==> src/rtl/logistic_map_engine.sv <==
// logistic_map_engine: multi-channel fixed-point logistic-map iterator, x' = mu*x*(1-x),
// round-robin over one shared 2-stage multiply pipeline with a valid/ready snapshot stream.
module logistic_map_engine #(
    parameter int WIDTH    = 17,
    parameter int MU_W     = 18,
    parameter int CHANNELS = 4,
    parameter int CNT_W    = 16,
    parameter bit STREAM   = 1'b1
) (
    input  logic                      CLK,
    input  logic                      RST_N,
    input  logic                      start,
    input  logic [CHANNELS*WIDTH-1:0] x0,
    input  logic [CHANNELS*MU_W-1:0]  mu,
    input  logic [CNT_W-1:0]          iterations,
    output logic                      busy,
    output logic                      done,
    output logic                      out_valid,
    input  logic                      out_ready,
    output logic [CNT_W-1:0]          out_iter,
    output logic [CHANNELS*WIDTH-1:0] x_out
);
    localparam int CH_W = (CHANNELS > 1) ? $clog2(CHANNELS) : 1;
    localparam int CW   = $clog2(CHANNELS + 2);
    localparam int TW   = 2 * WIDTH;
    localparam int PW   = MU_W + WIDTH;

    typedef enum logic [1:0] {IDLE, RUN, EMIT, FIN} state_t;

    state_t           state, state_n;
    logic [CW-1:0]    cnt;
    logic [CNT_W-1:0] iter_cap, iter_next;
    logic [WIDTH-1:0] xs [CHANNELS];
    logic [MU_W-1:0]  mus [CHANNELS];
    logic [CH_W-1:0]  ch_issue, ch1, ch2;
    logic             v1, v2, last, issue;
    logic [WIDTH-1:0] t_n, t_r, y_n, y_r;
    logic [TW-1:0]    p1;
    logic [PW-1:0]    p2;

    for (genvar k = 0; k < CHANNELS; k++) begin : g_out
        assign x_out[k*WIDTH +: WIDTH] = xs[k];
    end

    always_comb begin
        last      = cnt == CW'(CHANNELS + 1);
        issue     = state == RUN && cnt < CW'(CHANNELS);
        ch_issue  = CH_W'(cnt);
        iter_next = &out_iter ? out_iter : out_iter + CNT_W'(1);
        p1        = TW'(xs[ch_issue]) * TW'({1'b1, {WIDTH{1'b0}}} - {1'b0, xs[ch_issue]});
        t_n       = WIDTH'(p1 >> WIDTH);
        p2        = (PW'(mus[ch1]) * PW'(t_r)) >> (MU_W - 2);
        y_n       = |p2[PW-1:WIDTH] ? '1 : p2[WIDTH-1:0];
        state_n   = state;
        case (state)
            IDLE:    if (start) state_n = (iterations == '0) ? FIN : RUN;
            RUN:     if (last && (STREAM || iter_next == iter_cap)) state_n = EMIT;
            EMIT:    if (out_ready) state_n = (out_iter == iter_cap) ? FIN : RUN;
            FIN:     state_n = IDLE;
            default: state_n = IDLE;
        endcase
    end

    always_ff @(posedge CLK) begin
        if (!RST_N) state <= IDLE;
        else state <= state_n;
    end

    // Channel k is issued in RUN cycle k and written back at the end of cycle k+2.
    always_ff @(posedge CLK) begin
        if (!RST_N) begin
            cnt       <= '0;
            busy      <= 1'b0;
            done      <= 1'b0;
            out_valid <= 1'b0;
            out_iter  <= '0;
            iter_cap  <= '0;
            v1        <= 1'b0;
            v2        <= 1'b0;
            ch1       <= '0;
            ch2       <= '0;
            t_r       <= '0;
            y_r       <= '0;
            for (int k = 0; k < CHANNELS; k++) begin
                xs[k]  <= '0;
                mus[k] <= '0;
            end
        end else begin
            cnt  <= (state == RUN && !last) ? cnt + CW'(1) : '0;
            done <= state == FIN;
            v1   <= issue;
            ch1  <= ch_issue;
            t_r  <= t_n;
            v2   <= v1;
            ch2  <= ch1;
            y_r  <= y_n;
            if (v2) xs[ch2] <= y_r;
            if (state == IDLE && start) begin
                busy     <= 1'b1;
                out_iter <= '0;
                iter_cap <= iterations;
                for (int k = 0; k < CHANNELS; k++) begin
                    xs[k]  <= x0[k*WIDTH +: WIDTH];
                    mus[k] <= mu[k*MU_W +: MU_W];
                end
            end
            if (state == RUN && last) out_iter <= iter_next;
            if (state == RUN && state_n == EMIT) out_valid <= 1'b1;
            if (state == EMIT && out_ready) out_valid <= 1'b0;
            if (state == FIN) busy <= 1'b0;
        end
    end
endmodule

==> config.mk <==
export PLATFORM = asap7
export DESIGN_NAME = logistic_map_engine
export DESIGN_NICKNAME = d
export VERILOG_FILES = /design/src/rtl/logistic_map_engine.sv
export SDC_FILE = /design/constraint.sdc
export NUM_CORES = 2
export LEC_CHECK = 0
export ABC_CLOCK_PERIOD_IN_PS = 1410
export BUFFER_PORTS_ARGS = -buffer_cell BUFx2_ASAP7_75t_R
export CAP_MARGIN = 40
export CORE_MARGIN = 0.5
export CORE_UTILIZATION = 30
export CORNER = TC
export CTS_BUF_LIST = BUFx4_ASAP7_75t_R BUFx8_ASAP7_75t_R BUFx16f_ASAP7_75t_R
export DETAILED_ROUTE_END_ITERATION = 10
export HOLD_SLACK_MARGIN = 8.0
export SLEW_MARGIN = 30
export SYNTH_ARGS = -nofsm -noshare
export SYNTH_HDL_FRONTEND = slang
export SYNTH_SLANG_ARGS = --single-unit
==> constraint.sdc <==
# times in ps, capacitances in fF
create_clock -name CLK -period 1410 [get_ports CLK]
set_input_delay 141 -clock CLK [delete_from_list [all_inputs] [get_ports CLK]]
set_output_delay 141 -clock CLK [all_outputs]
set_load 1 [all_outputs]
== Word-level counts from Yosys, hierarchy flattened ==
Memories as Yosys holds them, arrays and structs flattened. A register that Yosys moved wholly into a read port is not among the register bits.
Cells that the tools add are included.

* Multipliers: 2
* Bitwise logic cells: 21
* Mux-type cells: 30
* $lt $le $gt $ge: 1
* Equality and inequality tests: 11
* Reduce and logical (&&, ||, !) cells: 17
* Add/sub/neg operators: 3

{| class="wikitable"
|+ Operators by type and width
! kind !! count
|-
| 17-bit two-way mux || 6
|-
| 18-bit two-way mux || 4
|-
| 16-bit two-way mux || 3
|-
| 18-bit by 17-bit multiplier with 35-bit output || 1
|-
| 18-bit by 19-bit multiplier with 34-bit output || 1
|-
| 18-bit by 17-bit subtractor with 19-bit output (first input constant) || 1
|-
| 17-bit OR reduction || 1
|-
| 16-bit by 1-bit adder with 16-bit output (second input constant) || 1
|-
| 16-bit equality test || 1
|-
| 16-bit logical NOT || 1
|-
| 2-bit two-way mux || 8
|-
| 16-bit AND reduction || 1
|-
| 2-bit equality test (second input constant) || 7
|-
| 1-bit bitwise AND || 8
|-
| 1-bit two-way mux || 8
|-
| 1-bit OR || 8
|-
| 2-bit one-hot mux with 4 select lines || 1
|-
| 1-bit logical AND || 6
|-
| 2-bit OR reduction || 3
|-
| 1-bit inverter || 5
|-
| 2-bit AND reduction || 2
|-
| 3-bit by 1-bit adder with 3-bit output (second input constant) || 1
|-
| 3-bit equality test (second input constant) || 1
|-
| 3-bit < comparator (second input constant) || 1
|-
| other kinds (5) || 5
|}

* Memory bits (writable): 140
* Output and inout port bits: 87
* Memories: 2
* Bits of input ports: 160
* Bits in registers: 80
* Logic and storage cells: 100

{| class="wikitable"
|+ Memory list
! memory !! words !! width !! rd ports !! clocked after Yosys merged registers in !! write ports !! line !! text
|-
| mus || 4 || 18 || 1 || 1 || 4 || 34 || <nowiki>logic [MU_W-1:0] mus [CHANNELS];</nowiki>
|-
| xs || 4 || 17 || 5 || 1 || 4 || 33 || <nowiki>logic [WIDTH-1:0] xs [CHANNELS];</nowiki>
|}

== Longest topological paths before layout ==
* Word-level depth: 13
* Depth in mapped cells: 35
* Mapped depth without buffers: 32

== Worst setup path before layout ==
OpenSTA, ideal clock, no wires.

* Path kind: reg-to-reg
* Start: register cnt[0] (netlist name)
* End: register t_r[12]
* Cell stages (with the launch flop): 30
* Arrival: 1133.1 ps
* Path buffers: 2
* Slack: 259.8 ps
* Clock period less this slack: 1150.2 ps
* Setup time: 17.1 ps
* Required time: 1392.9 ps
* Cell sequence: DFFHQNx1 -> INVx2 -> OA211x2 -> OR2x2 -> BUFx4f -> OR4x1 -> OR5x1 -> OR5x1 -> OR3x1 -> XNOR2x2 -> BUFx2 -> NAND2x1 -> FAx1 -> FAx1 -> INVx1 -> FAx1 -> INVx1 -> FAx1 -> INVx1 -> FAx1 -> INVx1 -> FAx1 -> MAJx2 -> OA211x2 -> AO21x1 -> AO21x1 -> OA211x2 -> OA21x2 -> XNOR2x2 -> AND2x2

{| class="wikitable"
|+ RTL lines
! what !! line !! text
|-
| end signal, assigned || 93 || <nowiki>t_r <= t_n;</nowiki>
|-
| end, declared || 37 || <nowiki>logic [WIDTH-1:0] t_n, t_r, y_n, y_r;</nowiki>
|}

==> impl_metrics.prom <==
# TYPE chip_impl_metric gauge
chip_impl_info{name="hold-path-endpoint",value="v2"} 1
chip_impl_metric{name="grt_pass1_wl",unit="um"} 15800
chip_impl_metric{name="postSynthNetCount",unit=""} 4274
chip_impl_metric{name="post_synth_inst_count",unit=""} 3715
chip_impl_metric{name="overflow",unit=""} 0
chip_impl_metric{name="synth.yosys.warnings",unit=""} 1
chip_impl_metric{name="die-width",unit="um"} 38.59
chip_impl_metric{name="cts_post_setup_buffers_inserted",unit=""} 0
chip_impl_metric{name="synthesis.area",unit="um^2"} 423.9
chip_impl_info{name="grt_setup_unrepaired",value="no"} 1
chip_impl_metric{name="postRouteAntennaNets",unit=""} 0
chip_impl_metric{name="yosys.area.top_type_share",unit="%"} 19.22
chip_impl_metric{name="worst_clock_skew_on_the_final_layout",unit="ps"} 10.35
chip_impl_metric{name="htree_levels",unit=""} 1
chip_impl_metric{name="cp_max_fo",unit=""} 31
chip_impl_info{name="cts_root_buffer",value="BUFx8_ASAP7_75t_R"} 1
chip_impl_info{name="worstReg2RegStart",value="cnt[0]"} 1
chip_impl_metric{name="worst-endpoint-required",unit="ps"} 1481
chip_impl_info{name="worst_setup_path_start_kind",value="flip-flop"} 1
chip_impl_metric{name="ff2ff_path_depth",unit=""} 30
chip_impl_metric{name="power.share.combinational",unit="%"} 78.1
chip_impl_metric{name="detail_route.vias_per_cell",unit=""} 7.340
chip_impl_metric{name="hold_buffers",unit=""} 0
chip_impl_metric{name="drt_initial_violations",unit=""} 930
chip_impl_metric{name="pwr_density_cell",unit="nW/um^2"} 3984
chip_impl_metric{name="finalSetupViolations",unit=""} 0
chip_impl_info{name="crit_path_end_kind",value="flip-flop"} 1
chip_impl_info{name="tritoncts",value="built"} 1
chip_impl_metric{name="synth_cell_type_count",unit=""} 47
chip_impl_metric{name="slew_violations",unit=""} 0
chip_impl_metric{name="clockPowerShare",unit="%"} 8.2
chip_impl_metric{name="post_cts.resized_instances",unit=""} 0
chip_impl_info{name="most-common-layout-cells",value="INVx1_ASAP7_75t_R (786), FAx1_ASAP7_75t_R (399), NOR2x1_ASAP7_75t_R (280), AND2x2_ASAP7_75t_R (269), BUFx2_ASAP7_75t_R (245)"} 1
chip_impl_metric{name="die_area",unit="um^2"} 1489
chip_impl_metric{name="via_count_of_the_first_global_routing_pass",unit=""} 28140
chip_impl_metric{name="design_area",unit="um^2"} 448.3
chip_impl_metric{name="count_of_buffers_inserted_at_the_top_level_ports",unit=""} 246
chip_impl_metric{name="num-nets-final",unit=""} 4374
chip_impl_metric{name="floorplan.io_pins",unit=""} 247
chip_impl_info{name="path_common_cell",value="FAx1_ASAP7_75t_R"} 1
chip_impl_metric{name="finalSetupTns",unit="ps"} 0
chip_impl_metric{name="via_count",unit=""} 30610
chip_impl_metric{name="p_sw",unit="uW"} 848.7
chip_impl_metric{name="max_stage_delay",unit="ps"} 127
chip_impl_metric{name="post_route_minimum_period",unit="ps"} 1316
chip_impl_metric{name="num-fill-cells",unit=""} 6663
chip_impl_metric{name="synth.avg_cell_area",unit="um^2"} 0.1141
chip_impl_info{name="min_from",value="v1"} 1
chip_impl_metric{name="design.core.area",unit="um^2"} 1409
chip_impl_metric{name="final_util",unit="%"} 31.83
chip_impl_metric{name="globalRouteTotalUtil",unit="%"} 8.263
chip_impl_metric{name="pin_count_of_the_biggest_net_entering_global_routing",unit=""} 130
chip_impl_info{name="timing.rr.end",value="t_r[12]"} 1
chip_impl_metric{name="max-slew-margin-rel",unit="%"} 33.75
chip_impl_info{name="holdCritPathClass",value="flip-flop to flip-flop"} 1
chip_impl_metric{name="timing_hold_violations_final",unit=""} 0
chip_impl_metric{name="initial_cell_density_of_the_core",unit="%"} 30.09
chip_impl_metric{name="worst_reg2reg_setup_slack",unit="ps"} 94
chip_impl_metric{name="overall_power_after_layout",unit="mW"} 1.786
chip_impl_metric{name="synth_seq_area_share",unit="%"} 15.07
chip_impl_metric{name="post_drt_wl_per_cell",unit="um"} 2.491
chip_impl_metric{name="antenna-diode-count",unit=""} 0
chip_impl_metric{name="post-route-drc-count",unit=""} 0
chip_impl_metric{name="fin_crit_sh",unit="%"} 93.34
chip_impl_metric{name="number_of_detailed_route_iterations_in_the_first_pass",unit=""} 4
chip_impl_metric{name="maxClockFrequency",unit="MHz"} 759.8
chip_impl_info{name="library_cell_with_the_largest_summed_area_after_synthesis",value="FAx1_ASAP7_75t_R"} 1
chip_impl_info{name="critPathKind",value="flip-flop to flip-flop"} 1
chip_impl_metric{name="cts_num_sinks",unit=""} 219
chip_impl_metric{name="worstMarginPinSlew",unit="ps"} 212.0
chip_impl_info{name="netlist_top_cells_area",value="FAx1_ASAP7_75t_R (19%), DFFHQNx1_ASAP7_75t_R (15%), INVx1_ASAP7_75t_R (8.1%)"} 1
chip_impl_metric{name="post_dp_cell_area",unit="um^2"} 439.8
chip_impl_metric{name="total_leakage_power",unit="nW"} 394.6
chip_impl_metric{name="finalWeightedCongestion",unit=""} 0.6032
chip_impl_metric{name="yosys_register_bits",unit=""} 219
chip_impl_info{name="status",value="complete, no violations"} 1
chip_impl_info{name="synth_flop_cell",value="DFFHQNx1_ASAP7_75t_R"} 1
chip_impl_metric{name="clk_pin_slew",unit="ps"} 18
chip_impl_metric{name="rows",unit=""} 139
chip_impl_metric{name="cap_violations",unit=""} 0
chip_impl_metric{name="power.share.sequential",unit="%"} 13.7
chip_impl_metric{name="synthArstFlopShare",unit="%"} 0
chip_impl_metric{name="layout-drive-gt1-share",unit="%"} 35.77
chip_impl_metric{name="hpwlAfterDp",unit="um"} 8301
chip_impl_info{name="critical_path.slowest_cell",value="FAx1_ASAP7_75t_R"} 1
chip_impl_metric{name="syn2layout_area_growth",unit="%"} 5.772
chip_impl_info{name="final_common_cell",value="INVx1_ASAP7_75t_R"} 1
chip_impl_metric{name="clk_latency",unit="ps"} 88
chip_impl_metric{name="power.switching_fraction",unit="%"} 47.51
chip_impl_metric{name="cts_inserted_buffers",unit=""} 14
chip_impl_metric{name="floorplan.die.height",unit="um"} 38.59
chip_impl_metric{name="clock_path_buffers",unit=""} 3
chip_impl_metric{name="internal_power",unit="uW"} 937.3
chip_impl_metric{name="drt-total-wl",unit="um"} 10390
chip_impl_metric{name="vdd_ir_drop_max",unit="uV"} 3146
chip_impl_metric{name="min_path_cells",unit=""} 1
chip_impl_metric{name="crit_arrival",unit="ps"} 1387
==> per-stage QoR <==
stage          setup WS (ps)  hold WS, ps  instances
5_1_grt                42.57        50.28       4170
2_1_floorplan          259.8        48.86       3715
3_3_place_gp           98.73        49.42       4130
6_report               93.87        49.24       4170
3_5_place_dp           94.81        49.66       4133
4_1_cts                94.52        48.35       4156
==> logic make-up after synthesis <==
logic type | after synthesis | share of synthesized area, %
AND/OR/NAND/NOR | 1135 | 23.77
buffers and inverters | 1006 | 11.96
AO/OA/AOI/OAI | 616 | 17.61
adder cells (fa/ha/maj) | 466 | 21.29
XOR/XNOR | 272 | 10.30
flip-flops | 219 | 15.07
other | 1 | 0.01032
==> routing by layer <==
layer	part of all wire, %	vias to the layer above	wire (um)	GRT usage [%]
M3	48	1798	5036	16.60
M7	0	-	0	0
M1	-	10930	-	-
M6	0	0	0	0
M4	9.9	218	1024	1.744
M2	40	17670	4153	21.11
M5	1.7	0	175	0.6548
==> worst max-delay path, delay by kind of cell (launching register included) <==
| family | cells | cell delay (ps) |
|---|---|---|
| XOR/XNOR | 1 | 28 |
| buffers and inverters | 6 | 153 |
| flip-flops | 1 | 57 |
| adder cells (fa/ha/maj) | 7 | 384 |
| AND/OR/NAND/NOR | 11 | 495 |
| AO/OA/AOI/OAI | 5 | 175 |
==> power groups by stage <==
stage               registers (mW)  logic, mW  clock network (mW)
floorplan                    0.239       1.27                   0
global placement             0.259       1.38                   0
detailed placement           0.258       1.38                   0
CTS                          0.253       1.39               0.147
global route                 0.245       1.47               0.152
finish                       0.244       1.40               0.146
==> synthesized netlist by cell type (all sizes together) (57+ instances only) <==
library cell	number
XNOR2	185
AND3	76
OR2	162
NOR2	280
OR3	57
MAJ	67
AO22	109
DFFHQN	219
AND2	269
XOR2	87
AO21	114
INV	790
NAND2	221
OA21	73
BUF	216
FA	399
OA211	161
==> area by class of cell <==
class	count	area [um^2]	share of cell area, %
clock buffer	19	5.074	1.132
clock inverter	4	0.8019	0.1789
inverter	790	34.61	7.721
multi-input combinational	2489	309.3	68.98
sequential	219	63.89	14.25
tap	348	10.15	2.263
tie	1	0.04374	0.009756
timing repair buffer	300	24.49	5.464
==> worst max-delay path by stage <==
stage                      start  slack [ps]       to
after floorplan           cnt[0]         260  t_r[12]
after global placement    cnt[0]          99  t_r[12]
after detailed placement  cnt[0]          95  t_r[12]
after CTS                 cnt[0]          95  t_r[12]
after global routing      cnt[0]          43  t_r[12]
final                     cnt[0]          94  t_r[12]
==> sequential cells by signal, summed over array words and instances (netlist names), 3 cells and up <==
signal    cells
cnt           3
iter_cap     16
mus          72
out_iter     16
t_r          16
xs           68
y_r          17
Note: power is estimated with default switching activity, not from simulation.
